**src/rtl/rt_pkg.sv**
```systemverilog
// Shared types and constants for the reaction timer core.
// Holds the FSM state encoding, BCD limits and the LFSR feedback taps.
package rt_pkg;

  typedef enum logic [1:0] {
    ST_IDLE = 2'd0,
    ST_WAIT = 2'd1,
    ST_GO   = 2'd2,
    ST_DONE = 2'd3
  } rt_state_e;

  localparam logic [3:0] BCD_MAX_DIGIT    = 4'd9;
  localparam logic [3:0] FALSE_START_CODE = 4'hE;

  // Fibonacci taps 8,6,5,4 (bit 7 is tap 8); maximal length over 255 states.
  localparam logic [7:0] LFSR_TAPS = 8'hB8;
  localparam logic [7:0] LFSR_SEED = 8'h01;

  function automatic logic [7:0] lfsr_next(input logic [7:0] cur);
    return {cur[6:0], ^(cur & LFSR_TAPS)};
  endfunction

endpackage

```
**src/rtl/bcd2_counter.sv**
```systemverilog
// Two-digit BCD counter (00..99) that saturates at 99 instead of wrapping.
// clr_i has priority over en_i; sat_o flags the terminal value.
module bcd2_counter
  import rt_pkg::*;
(
  input  logic       clk,
  input  logic       rst,
  input  logic       clr_i,
  input  logic       en_i,
  output logic [3:0] ones_o,
  output logic [3:0] tens_o,
  output logic       sat_o
);

  logic [3:0] ones_q;
  logic [3:0] tens_q;

  assign sat_o  = (ones_q == BCD_MAX_DIGIT) && (tens_q == BCD_MAX_DIGIT);
  assign ones_o = ones_q;
  assign tens_o = tens_q;

  always_ff @(posedge clk) begin
    if (rst || clr_i) begin
      ones_q <= 4'd0;
      tens_q <= 4'd0;
    end else if (en_i && !sat_o) begin
      if (ones_q == BCD_MAX_DIGIT) begin
        ones_q <= 4'd0;
        tens_q <= tens_q + 4'd1;
      end else begin
        ones_q <= ones_q + 4'd1;
      end
    end
  end

endmodule

```
**src/rtl/reaction_timer_ctrl.sv**
```systemverilog
// Reaction timer measurement core: random wait, GO lamp, BCD timing, result hand-off.
// Build option RT_FALSE_START_EN: a react press during the wait reports code EE.
module reaction_timer_ctrl
  import rt_pkg::*;
#(
  parameter int         CLK_HZ          = 50000000,
  parameter int         TICK_HZ         = 100,
  parameter int         DELAY_MIN_TICKS = 100,
  parameter logic [7:0] DELAY_MASK      = 8'hFF
) (
  input  logic       clk50M,
  input  logic       rst,
  input  logic       start,
  input  logic       react,
  output logic [3:0] x,
  output logic [3:0] y,
  output logic       readit,
  output logic       go_led,
  output logic       busy,
  output logic [1:0] state
);

  localparam int TICK_DIV = CLK_HZ / TICK_HZ;
  localparam int PW       = (TICK_DIV > 1) ? $clog2(TICK_DIV) : 1;
  localparam logic [PW-1:0] PRESC_LAST = PW'(TICK_DIV - 1);

  rt_state_e   state_q;
  logic [PW-1:0] presc_q;
  logic [7:0]  lfsr_q;
  logic [7:0]  lfsr_d;
  logic [15:0] delay_q;
  logic [15:0] delay_load;
  logic        start_q;
  logic        react_q;
  logic [3:0]  x_q;
  logic [3:0]  y_q;
  logic        readit_q;
  logic        go_q;
  logic        busy_q;

  logic        tick;
  logic        start_press;
  logic        react_press;
  logic        bcd_clr;
  logic        bcd_en;
  logic [3:0]  ones;
  logic [3:0]  tens;
  logic        sat;

  assign tick        = (presc_q == PRESC_LAST);
  assign start_press = start && !start_q;
  assign react_press = react && !react_q;
  assign lfsr_d      = lfsr_next(lfsr_q);
  assign delay_load  = 16'(DELAY_MIN_TICKS) + {8'h00, lfsr_q & DELAY_MASK};

  always_ff @(posedge clk50M) begin
    if (rst) begin
      start_q <= 1'b0;
      react_q <= 1'b0;
      lfsr_q  <= LFSR_SEED;
    end else begin
      start_q <= start;
      react_q <= react;
      lfsr_q  <= lfsr_d;
    end
  end

  // A press that coincides with a tick stops the count before it can advance.
  always_comb begin
    bcd_clr = 1'b0;
    bcd_en  = 1'b0;
    case (state_q)
      ST_IDLE, ST_DONE: bcd_clr = start_press;
      ST_GO:            bcd_en  = tick && !react_press;
      default: begin
        bcd_clr = 1'b0;
        bcd_en  = 1'b0;
      end
    endcase
  end

  bcd2_counter u_bcd (
    .clk    (clk50M),
    .rst    (rst),
    .clr_i  (bcd_clr),
    .en_i   (bcd_en),
    .ones_o (ones),
    .tens_o (tens),
    .sat_o  (sat)
  );

  always_ff @(posedge clk50M) begin
    if (rst) begin
      state_q  <= ST_IDLE;
      presc_q  <= '0;
      delay_q  <= 16'd0;
      x_q      <= 4'd0;
      y_q      <= 4'd0;
      readit_q <= 1'b0;
      go_q     <= 1'b0;
      busy_q   <= 1'b0;
    end else begin
      presc_q <= tick ? '0 : presc_q + 1'b1;
      case (state_q)
        ST_IDLE: begin
          x_q      <= 4'd0;
          y_q      <= 4'd0;
          readit_q <= 1'b0;
          go_q     <= 1'b0;
          busy_q   <= 1'b0;
          if (start_press) begin
            state_q <= ST_WAIT;
            presc_q <= '0;
            delay_q <= delay_load;
            busy_q  <= 1'b1;
          end
        end
        ST_WAIT: begin
`ifdef RT_FALSE_START_EN
          if (react_press) begin
            state_q  <= ST_DONE;
            presc_q  <= '0;
            x_q      <= FALSE_START_CODE;
            y_q      <= FALSE_START_CODE;
            readit_q <= 1'b1;
            busy_q   <= 1'b0;
          end else
`endif
          if (tick) begin
            // A loaded delay of N ticks expires on the Nth tick.
            if (delay_q < 16'd2) begin
              state_q <= ST_GO;
              presc_q <= '0;
              go_q    <= 1'b1;
            end else begin
              delay_q <= delay_q - 16'd1;
            end
          end
        end
        ST_GO: begin
          if (react_press || (tick && sat)) begin
            state_q  <= ST_DONE;
            presc_q  <= '0;
            x_q      <= ones;
            y_q      <= tens;
            readit_q <= 1'b1;
            go_q     <= 1'b0;
            busy_q   <= 1'b0;
          end
        end
        ST_DONE: begin
          if (start_press) begin
            state_q  <= ST_WAIT;
            presc_q  <= '0;
            delay_q  <= delay_load;
            x_q      <= 4'd0;
            y_q      <= 4'd0;
            readit_q <= 1'b0;
            busy_q   <= 1'b1;
          end
        end
        default: begin
          state_q  <= ST_IDLE;
          presc_q  <= '0;
          x_q      <= 4'd0;
          y_q      <= 4'd0;
          readit_q <= 1'b0;
          go_q     <= 1'b0;
          busy_q   <= 1'b0;
        end
      endcase
    end
  end

  assign x      = x_q;
  assign y      = y_q;
  assign readit = readit_q;
  assign go_led = go_q;
  assign busy   = busy_q;
  assign state  = state_q;

endmodule

```
**config.mk**
```make
export PLATFORM = ihp-sg13g2
export DESIGN_NAME = reaction_timer_ctrl
export DESIGN_NICKNAME = d
export VERILOG_FILES = /design/src/rtl/rt_pkg.sv /design/src/rtl/bcd2_counter.sv /design/src/rtl/reaction_timer_ctrl.sv
export SDC_FILE = /design/constraint.sdc
export NUM_CORES = 1
export LEC_CHECK = 0
export BUFFER_PORTS_ARGS = -buffer_cell sg13g2_buf_2
export CAP_MARGIN = 20
export CORE_AREA = 22 22 150 153
export CTS_CLUSTER_DIAMETER = 40
export DETAILED_ROUTE_END_ITERATION = 8
export DIE_AREA = 0 0 172 175
export PLACE_DENSITY = 0.66
export SYNTH_ARGS = -nofsm -noshare
export SYNTH_HDL_FRONTEND = slang
export SYNTH_SLANG_ARGS = --single-unit
```
**constraint.sdc**
```tcl
create_clock -name clk50M -period 1.32 [get_ports clk50M]
set_input_delay 0.066 -clock clk50M [delete_from_list [all_inputs] [get_ports clk50M]]
set_output_delay 0.066 -clock clk50M [all_outputs]
set_load 0.01 [all_outputs]
```
==> impl_results.md, run 1 <==
* Outcome: finished, violations left
* Failing checks: fanout limit, setup timing
* Final Non-Filler Cells at 586
* Final cell area excluding filler cells at 0.00844 mm²
* Final WL at 11500 µm
* Pwr Total at 5.74 mW
* Vias in the first global route at 3181
* Critical Path RT at 1520 ps
* Area Growth Syn to Fin at 32.2%
* Slew HR at 86.7%
* Tcrit/Tclk final at 104%
* Worst hold path type: in2reg
* Routability congestion estimate from global placement at 0.479
* Antenna Cells at 0
* Detailed Place HPWL at 8500 µm
* Clock sinks at 66
* Die Height at 175 µm
* WP buf/inv at 4
* Final Max Tran Viols at 0
* Setup crit start kind: register
* Commonest non-fill, non-tap cells in the layout: buf_1, tiehi, dfrbpq_1
* RSZ-0062 raised after global routing: yes
* Clock Skew at 8.95 ps
* Critical path, cell by cell: and4_1 -> and2_2 -> nand3_1 -> buf_4 -> o21ai_1 -> buf_2 -> buf_8 -> buf_16 -> nand3_1 -> o21ai_1
* Syn. warnings at 1
* Congestion Overflow GR at 0
* Commonest non-fill, non-tap cell in the layout: buf_1
* Static leakage at 542 nW
* Reg clk slew, reported paths at 30 ps
* Worst setup margin at -46.6 ps
* Max-fanout violation count at 1
* Synth unique cells at 36
* Die width at 172 µm
* Root Buffer: buf_4
* Clk Latency, worst-skew pair at 340 ps
* Seq cells post-synth at 66
* Hold Path Sink: lfsr_q[0]$_SDFF_PP1_
* Compound-Gate Fraction of Synth Area at 10.1%
* Final Setup Violations at 29
* Data arrival time of the worst path at 1570 ps
* PD cells at 680 mW/mm²
* Setup TNS at -550 ps
* Drt pass-1 iters at 5
* First-pass GRT wire length at 18500 µm
* Nets at 578
* Inst Count DP at 536
* Final hold violation count at 0
* Htree depth at 4
* Fmax at 732 MHz
* Main combinational cell family by area after synthesis: simple AND/OR/NAND/NOR gates
* Hold depth at 3
* XOR/XNOR Fraction of Synth Area at 7.27%
* Hold Crit Start: rst
* Fin util at 51.5%
* Remaining DRCs at 0
* Worst slack at placement at -129 ps
* CP Max Fanout at 8
* Initial antenna violation count at 0
* Simple-gate share of the synthesized area at 26.1%
* Clk buf depth at 2
* Fill cells at 949
* Number of CTS-inserted buffers at 17
* Tapcells at 0
* CTS tree: done
* Crit end category: register
* Post-route ant nets at 0
* Layout cell share with drive strength beyond 1 at 17.2%
* Reg2reg end: x[1]$_SDFFE_PP0P_
* Area occupied by multi-input gates at 0.00295 mm²
* Final Hold Slack at 36.5 ps
* Die ar. at 0.0301 mm²
* Total number of vias at 3105
* GR Util All Layers at 5.37%
* RR Startpoint: presc_q[3]$_SDFF_PP0_
* Core Region at 0.0164 mm²
* Crit Path Class: reg2reg
* Max stage delay on crit path at 190 ps
* WL per Instance at 19.6 µm
* Minimum clock period at 1370 ps
* Maximum VDD drop at 7540 µV
* R2R setup slack at -50 ps
* PortBufs at 16
* Least-Margin Pin Slew at 333 ps
* Synth Cell Area at 0.00639 mm²
* Syn avg cell area at 16.3 µm²
* Placement Cell Area at 0.00750 mm²
* Post-synthesis mux area share at 1.14%
* Crit path max-delay family: simple AND/OR/NAND/NOR gates
* Critical Path Slowest Stage Cell: dfrbpq_2
* Gate Count Post-Synth at 392
* Row count at 34
* I/O pin cnt at 17
* Worst r2r path cells at 10
* Seq/Total Area, Yosys at 50.6%
* Register area at 0.00324 mm²
* Via density per instance at 5.30
* Top FF cell, synth: dfrbpq_1
* First-iteration detailed-routing DRC count at 134
* Largest net degree at the start of global routing at 17
* Max Cap Viol at 0
* Starting Density at 38.9%
[flip-flops by register name, summed over array words and instances, names as in the netlist]
register	count
presc_q	19
start_q	1
go_led	1
lfsr_q	8
u_bcd.ones_o	4
busy	1
react_q	1
delay_q	16
state	2
y	4
x	4
readit	1
u_bcd.tens_o	4
[power breakdown]
part / switching [mW] / internal, mW / total [mW]
logic: 0.668 / 0.551 / 1.22
registers: 0.0707 / 2.91 / 2.98
clock network: 0.596 / 0.944 / 1.54
total: 1.33 / 4.40 / 5.74
[cells by family after synthesis]
| logic type | count (synthesis) |
|---|---|
| multiplexers | 4 |
| flip-flops | 66 |
| buffers and inverters | 43 |
| AND/OR/NAND/NOR | 182 |
| XOR/XNOR | 32 |
| AO/OA/AOI/OAI | 64 |
| other | 1 |
[area by class of cell]
cell class / count / area share, %
clock buffers: 17 / 4.64
clock inverters: 14 / 0.902
inverters: 25 / 1.61
multi-input cells: 282 / 35.0
flip-flops and latches: 66 / 38.4
tie cells: 66 / 5.67
repair buffers: 116 / 13.8
[repair_timing]
action,in CTS,in global routing
hold endpoints to repair,2,0
endpoints found under the setup margin,47,54
hold buffers,2,0
setup buffers,12,6
pin swaps,11,26
resized for setup,10,44
[per-layer routing]
layer	vias to the layer above	GRT usage, %	wire, µm	part of all wire (%)
Metal1	1694	-	-	-
Metal2	1346	13.0	6140	54
Metal3	65	8.86	4910	43
Metal4	0	0	406	3.5
Metal5	-	0	0	0
[worst min-delay path: cells and delay by family]
| family | cells | cell delay (ps) |
|---|---|---|
| buffers and inverters | 2 | 170 |
| and+or+nand+nor | 1 | 60 |
[synthesized netlist by cell type, types with 6 or more instances]
master / n / area (µm²)
a21o_1: 7 / 88.9
a21oi_1: 21 / 191
and2_1: 8 / 72.6
buf_1: 12 / 87.1
dfrbpq_1: 66 / 3230
inv_1: 25 / 136
nand2_1: 29 / 210
nand2b_1: 13 / 118
nand3_1: 21 / 191
nand4_1: 10 / 109
nor2_1: 49 / 356
nor2b_1: 14 / 127
nor3_1: 8 / 72.6
o21ai_1: 26 / 236
or4_1: 6 / 87.1
xnor2_1: 14 / 203
xor2_1: 18 / 261
[worst max-delay path by stage]
| stage | start | slack [ps] | depth (start not counted) | endpoint |
|---|---|---|---|---|
| global route | presc_q[7]$_SDFF_PP0_ | -140 | 10 | x[1]$_SDFFE_PP0P_ |
| floorplan | presc_q[1]$_SDFF_PP0_ | -20 | 8 | delay_q[9]$_SDFFE_PP0P_ |
| finish | presc_q[3]$_SDFF_PP0_ | -50 | 10 | x[1]$_SDFFE_PP0P_ |
| detailed placement | presc_q[6]$_SDFF_PP0_ | -130 | 8 | x[1]$_SDFFE_PP0P_ |
| global placement | presc_q[6]$_SDFF_PP0_ | -80 | 8 | delay_q[14]$_SDFFE_PP0P_ |
| CTS | presc_q[6]$_SDFF_PP0_ | -20 | 8 | u_bcd.tens_o[2]$_SDFFE_PP0P_ |
(Power assumes the default switching activity.)
==> run 2, diff against run 1 <==
--- a/config.mk
+++ b/config.mk
@@ -11,7 +11,7 @@
 export CTS_CLUSTER_DIAMETER = 40
 export DETAILED_ROUTE_END_ITERATION = 8
 export DIE_AREA = 0 0 172 175
-export PLACE_DENSITY = 0.66
+export PLACE_DENSITY = 0.63
 export SYNTH_ARGS = -nofsm -noshare
 export SYNTH_HDL_FRONTEND = slang
 export SYNTH_SLANG_ARGS = --single-unit
==> constraint.sdc (replaced) <==
create_clock -name clk50M -period 1.3 [get_ports clk50M]
set_input_delay 0.065 -clock clk50M [delete_from_list [all_inputs] [get_ports clk50M]]
set_output_delay 0.065 -clock clk50M [all_outputs]
set_load 0.01 [all_outputs]
==> run 2 against run 1 <==
  * The flow still finishes with violations (fanout limit, setup timing)
  * Critical path type unchanged
  * Clock power hardly changed
  * Largest power group unchanged
  * Sequential power up 1%
  * Sequential share of layout area rose by 0.44 points
  * Setup slack got worse by 14 ps
  * Critical path depth is 2 lower
  * Via count decreased by 2.0%
  * Total power increased by 0.96%
  * Utilization is 0.61 points lower
  * Flip-flop and latch count stayed put
==> impl_results.md, run 2 (synthesized netlist as in run 1, its figures left out) <==
* Fmax at 735 MHz (was 732 MHz)
* Final Max Tran Viols at 0 (unchanged)
* Via density per instance at 5.24 (was 5.30)
* Final Hold Slack at 47.3 ps (was 36.5 ps)
* Number of CTS-inserted buffers at 17 (unchanged)
* Crit path max-delay family: simple AND/OR/NAND/NOR gates (unchanged)
* Die width at 172 µm (unchanged)
* Critical Path RT at 1510 ps (was 1520 ps)
* Hold Crit Start: rst (unchanged)
* Setup crit start kind: register (unchanged)
* Clock sinks at 66 (unchanged)
* Remaining DRCs at 0 (unchanged)
* Max-fanout violation count at 1 (unchanged)
* Worst Setup SP: presc_q[5]$_SDFF_PP0_ (was presc_q[3]$_SDFF_PP0_)
* Congestion Overflow GR at 0 (unchanged)
* Antenna Cells at 0 (unchanged)
* Static leakage at 539 nW (was 542 nW)
* Root Buffer: buf_4 (unchanged)
* Routability congestion estimate from global placement at 0.479 (about the same)
* Number of flip-flops under the largest register name at 19 (unchanged)
* WL per Instance at 19.4 µm (was 19.6 µm)
* Layout cell share with drive strength beyond 1 at 17.6% (was 17.2%)
* Max stage delay on crit path at 220 ps (was 190 ps)
* Detailed Place HPWL at 8400 µm (was 8500 µm)
* Post-route ant nets at 0 (unchanged)
* Metal2 wire length at 6220 µm (was 6140 µm)
* Crit end category: register (unchanged)
* Final hold violation count at 0 (unchanged)
* Critical Path Slowest Stage Cell: and3_2 (was dfrbpq_2)
* Die Height at 175 µm (unchanged)
* Final WL at 11200 µm (was 11500 µm)
* Commonest non-fill, non-tap cells in the layout: tiehi, buf_1, dfrbpq_1 (was buf_1, tiehi, dfrbpq_1)
* First-iteration detailed-routing DRC count at 132 (was 134)
* Commonest non-fill, non-tap cell in the layout: tiehi (was buf_1)
* Core Region at 0.0164 mm² (unchanged)
* Largest Register: presc_q (unchanged)
* Area Growth Syn to Fin at 30.7% (was 32.2%)
* Worst hold path type: in2reg (unchanged)
* WP buf/inv at 2 (was 4)
* Max Cap Viol at 0 (unchanged)
* PortBufs at 16 (unchanged)
* Htree depth at 4 (unchanged)
* Top Registers: presc_q (19), delay_q (16), lfsr_q (8) (unchanged)
* Vias in the first global route at 3088 (was 3181)
* CP Max Fanout at 8 (unchanged)
* Slew HR at 86.2% (was 86.7%)
* CTS tree: done (unchanged)
* GR Util All Layers at 5.32% (was 5.37%)
* Tapcells at 0 (unchanged)
* Final Non-Filler Cells at 580 (was 586)
* Metal4 Wirelength at 375 µm (was 406 µm)
* I/O pin cnt at 17 (unchanged)
* Setup TNS at -677 ps (was -550 ps)
* Data arrival time of the worst path at 1570 ps (about the same)
* Row count at 34 (unchanged)
* PD cells at 694 mW/mm² (was 680 mW/mm²)
* Least-Margin Pin Slew at 347 ps (was 333 ps)
* Die ar. at 0.0301 mm² (unchanged)
* Drt pass-1 iters at 4 (was 5)
* Starting Density at 38.9% (unchanged)
* Inst Count DP at 533 (was 536)
* RSZ-0062 raised after global routing: yes (unchanged)
* Worst slack at placement at -97.3 ps (was -129 ps)
* Crit Path Class: reg2reg (unchanged)
* Failing checks: fanout limit, setup timing (unchanged)
* Total number of vias at 3042 (was 3105)
* Minimum clock period at 1360 ps (was 1370 ps)
* Reg clk slew, reported paths at 30 ps (about the same)
* Worst path most repeated cell: buf_2
* Tcrit/Tclk final at 105% (was 104%)
* Nets at 572 (was 578)
* Largest net degree at the start of global routing at 17 (unchanged)
* Final Setup Violations at 27 (was 29)
* RR Startpoint: presc_q[5]$_SDFF_PP0_ (was presc_q[3]$_SDFF_PP0_)
* Maximum VDD drop at 10700 µV (was 7540 µV)
* Clock Skew at 3.42 ps (was 8.95 ps)
* Critical path, cell by cell: or2_1 -> nor4_2 -> buf_2 -> and3_2 -> nand3_1 -> buf_2 -> mux2_1 -> a21oi_2 (was and4_1 -> and2_2 -> nand3_1 -> buf_4 -> o21ai_1 -> buf_2 -> buf_8 -> buf_16 -> nand3_1 -> o21ai_1)
* Detail Route Metal3 WL at 4640 µm (was 4910 µm)
* Pwr Total at 5.79 mW (was 5.74 mW)
* Initial antenna violation count at 0 (unchanged)
* First-pass GRT wire length at 18300 µm (was 18500 µm)
* Clk buf depth at 2 (unchanged)
* Clk Latency, worst-skew pair at 330 ps (was 340 ps)
* Worst setup margin at -60.4 ps (was -46.6 ps)
* Outcome: finished, violations left (unchanged)
-- run 2: cell count changes in the layout (fill, tap and decap cells not counted), moves of 2 or more --
cell,previous run,this run
a21oi_1,17,14
buf_1,70,65
buf_8,25,23
nor3_2,1,3
buf_2,29,33
buf_4,5,3
nor3_1,7,5
a21oi_2,4,7
-- run 2: worst min-delay path, stage by stage --
cell and delay (ps):
buf_2 90, nor2_1 100, and2_1 90
-- run 2: stage by stage --
stage | area (µm²) | utilization [%]
6_report | 8340 | 50.9
5_1_grt | 8340 | 50.9
4_1_cts | 8120 | 49.5
3_3_place_gp | 7470 | 45.5
3_5_place_dp | 7470 | 45.5
2_1_floorplan | 6860 | -
-- run 2: report_power, final --
part,internal (mW),switching (mW)
clock network,0.959,0.602
logic,0.516,0.698
registers,2.95,0.0679
total,4.43,1.37
-- run 2: final timing paths --
kind / end / slack, ps / depth (start not counted)
setup / recovery: u_bcd.ones_o[3]$_SDFFE_PP0P_ / -60 / 8
setup reg to reg: u_bcd.ones_o[3]$_SDFFE_PP0P_ / -60 / 8
hold reg to reg: lfsr_q[1]$_SDFF_PP0_ / 280 / 1
hold / removal: u_bcd.ones_o[1]$_SDFFE_PP0P_ / 50 / 3
-- run 2: final cells by class --
cell class,instances,area [µm²]
Tie cell,66,479
Fill cell,990,8070
Inverter,25,136
Sequential cell,66,3240
Multi-Input combinational cell,282,2980
Clock buffer,17,392
Clock inverter,14,76.2
Timing Repair Buffer,110,1040
-- run 2: routing by layer --
| layer | track usage, % | part of all wire (%) | vias up |
|---|---|---|---|
| Metal5 | 0 | 0 | - |
| Metal4 | 0 | 3.3 | 0 |
| Metal3 | 8.17 | 41 | 68 |
| Metal2 | 13.7 | 55 | 1290 |
| Metal1 | - | - | 1684 |
-- run 2: what timing repair did --
item                       4_1_cts  5_1_grt
hold endpoints to repair         2        0
pin swaps                       24       23
setup buffers                   11        7
setup endpoints to repair       45       55
hold buffers                     2        0
gates resized for setup         19       35
==> run 3, diff against run 2 <==
--- a/config.mk
+++ b/config.mk
@@ -12,6 +12,7 @@
 export DETAILED_ROUTE_END_ITERATION = 8
 export DIE_AREA = 0 0 172 175
 export PLACE_DENSITY = 0.63
+export RECOVER_POWER = 50
 export SYNTH_ARGS = -nofsm -noshare
 export SYNTH_HDL_FRONTEND = slang
 export SYNTH_SLANG_ARGS = --single-unit
==> run 3 against run 2 <==
  * The run still ends with fanout limit, setup timing unresolved
  * First-iteration DRC count grew 1.5%
  * Setup slack is essentially flat
  * Critical path depth is the same
  * Clock power is essentially flat
  * Sequential power is essentially flat
==> impl_results.md, run 3 (synthesized netlist as in run 1, its figures left out) <==
* Worst slack at placement at -97.3 ps (unchanged)
* PD cells at 696 mW/mm² (was 694 mW/mm²)
* Die width at 172 µm (unchanged)
* Largest Register: presc_q (unchanged)
* Detailed Place HPWL at 8400 µm (unchanged)
* Antenna Cells at 0 (unchanged)
* Crit end category: register (unchanged)
* Die ar. at 0.0301 mm² (unchanged)
* Max-fanout violation count at 1 (unchanged)
* RSZ-0062 raised after global routing: yes (unchanged)
* Clk buf depth at 2 (unchanged)
* Commonest non-fill, non-tap cells in the layout: buf_1, tiehi, dfrbpq_1 (was tiehi, buf_1, dfrbpq_1)
* Crit Path Class: reg2reg (unchanged)
* Via density per instance at 5.24 (about the same)
* Die Height at 175 µm (unchanged)
* Maximum VDD drop at 10700 µV (about the same)
* Critical path, cell by cell: or2_1 -> nor4_2 -> buf_2 -> and3_2 -> nand3_1 -> buf_2 -> mux2_1 -> a21oi_2 (unchanged)
* WP buf/inv at 2 (unchanged)
* Static leakage at 539 nW (about the same)
* R2R setup slack at -60 ps (about the same)
* First-pass GRT wire length at 18300 µm (unchanged)
* Final WL at 11200 µm (about the same)
* Max Cap Viol at 0 (unchanged)
* Max stage delay on crit path at 220 ps (about the same)
* Worst path most repeated cell: buf_2 (unchanged)
* Htree depth at 4 (unchanged)
* Slew HR at 86.2% (about the same)
* Failing checks: fanout limit, setup timing (unchanged)
* Least-Margin Pin Slew at 347 ps (about the same)
* Worst setup margin at -60.4 ps (about the same)
* Drt pass-1 iters at 4 (unchanged)
* Root Buffer: buf_4 (unchanged)
* Number of CTS-inserted buffers at 17 (unchanged)
* GR Util All Layers at 5.32% (unchanged)
* Initial antenna violation count at 0 (unchanged)
* Minimum clock period at 1360 ps (about the same)
* Congestion Overflow GR at 0 (unchanged)
* Fin util at 50.8% (was 50.9%)
* Commonest non-fill, non-tap cell in the layout: buf_1 (was tiehi)
* CTS tree: done (unchanged)
* Nets at 572 (unchanged)
* CP Max Fanout at 8 (unchanged)
* Hold Crit Start: rst (unchanged)
* Reg clk slew, reported paths at 30 ps (about the same)
* Post-route ant nets at 0 (unchanged)
* Vias in the first global route at 3088 (unchanged)
* First-iteration detailed-routing DRC count at 134 (was 132)
* Final Setup Violations at 27 (unchanged)
* Clock sinks at 66 (unchanged)
* Clk Latency, worst-skew pair at 330 ps (about the same)
* Number of flip-flops under the largest register name at 19 (unchanged)
* Core Region at 0.0164 mm² (unchanged)
* I/O pin cnt at 17 (unchanged)
* Clock Skew at 3.42 ps (unchanged)
* Worst hold path type: in2reg (unchanged)
* Tcrit/Tclk final at 105% (about the same)
* Worst Setup SP: presc_q[5]$_SDFF_PP0_ (unchanged)
* Routability congestion estimate from global placement at 0.479 (unchanged)
* Layout cell share with drive strength beyond 1 at 16.4% (was 17.6%)
* RR Startpoint: presc_q[5]$_SDFF_PP0_ (unchanged)
* WL per Instance at 19.4 µm (about the same)
* Remaining DRCs at 0 (unchanged)
* Critical Path RT at 1510 ps (about the same)
* Crit path max-delay family: simple AND/OR/NAND/NOR gates (unchanged)
* Area Growth Syn to Fin at 30.5% (was 30.7%)
* Total number of vias at 3040 (was 3042)
* Outcome: finished, violations left (unchanged)
* Setup crit start kind: register (unchanged)
* Row count at 34 (unchanged)
* Fmax at 735 MHz (about the same)
* Largest net degree at the start of global routing at 17 (unchanged)
* PortBufs at 16 (unchanged)
* Data arrival time of the worst path at 1570 ps (about the same)
* Top Registers: presc_q (19), delay_q (16), lfsr_q (8) (unchanged)
* Critical Path Slowest Stage Cell: and3_2 (unchanged)
* Starting Density at 38.9% (unchanged)
* Final hold violation count at 0 (unchanged)
* Tapcells at 0 (unchanged)
* Final Max Tran Viols at 0 (unchanged)
## run 3: cell count changes in the layout (fill, tap and decap cells not counted)
cell,change
buf_1,+7
buf_2,-7
## run 3: stage by stage
| stage | cells | TNS (ps) | power (mW) | hold WS [ps] | area [µm²] |
|---|---|---|---|---|---|
| 6_report | 580 | -680 | 5.80 | 95.1 | 8330 |
| 5_1_grt | 580 | -5130 | 6.04 | 96.7 | 8330 |
| 4_1_cts | 576 | -1030 | 5.74 | 36.1 | 8120 |
| 3_5_place_dp | 533 | -1820 | 4.13 | 232 | 7470 |
| 3_3_place_gp | 533 | -330 | 4.11 | 227 | 7470 |
| 2_1_floorplan | 457 | -30.0 | 3.77 | 155 | 6860 |
## run 3: layout make-up
cell class | count | area, µm²
Clock buffer | 17 | 392
Sequential cell | 66 | 3240
Tie cell | 66 | 479
Fill cell | 993 | 8080
Clock inverter | 14 | 76.2
Inverter | 25 | 136
Timing Repair Buffer | 110 | 1030
Multi-Input combinational cell | 282 | 2980
## run 3: per-layer routing
metal	global-route usage [%]	routed length [µm]	vias up
Metal5	0	0	-
Metal4	0	370	0
Metal3	8.17	4640	68
Metal2	13.7	6220	1288
Metal1	-	-	1684
## run 3: what timing repair did
action,4_1_cts,5_1_grt
hold buffers,2,0
pin swaps,24,23
setup endpoints to repair,45,55
setup buffers,11,7
resized for setup,19,35
endpoints found under the hold margin,2,0
## run 3: worst reg2reg max path, stage by stage, from the launching register on
cell and delay (ps):
dfrbpq_1 170, or2_1 110, nor4_2 180, buf_2 120, and3_2 220, nand3_1 130, buf_2 120, mux2_1 130
a21oi_2 60
## run 3: power by group
part	switching, mW	total [mW]	internal, mW
Clock	0.603	1.56	0.959
Sequential	0.0679	3.02	2.95
Combinational	0.698	1.21	0.515
## run 3: worst paths after layout
check / end / depth (start not counted)
worst max-delay path: u_bcd.ones_o[3]$_SDFFE_PP0P_ / 8
worst min-delay path: lfsr_q[0]$_SDFF_PP1_ / 3
worst max register to register: u_bcd.ones_o[3]$_SDFFE_PP0P_ / 8
worst min register to register: lfsr_q[1]$_SDFF_PP0_ / 1
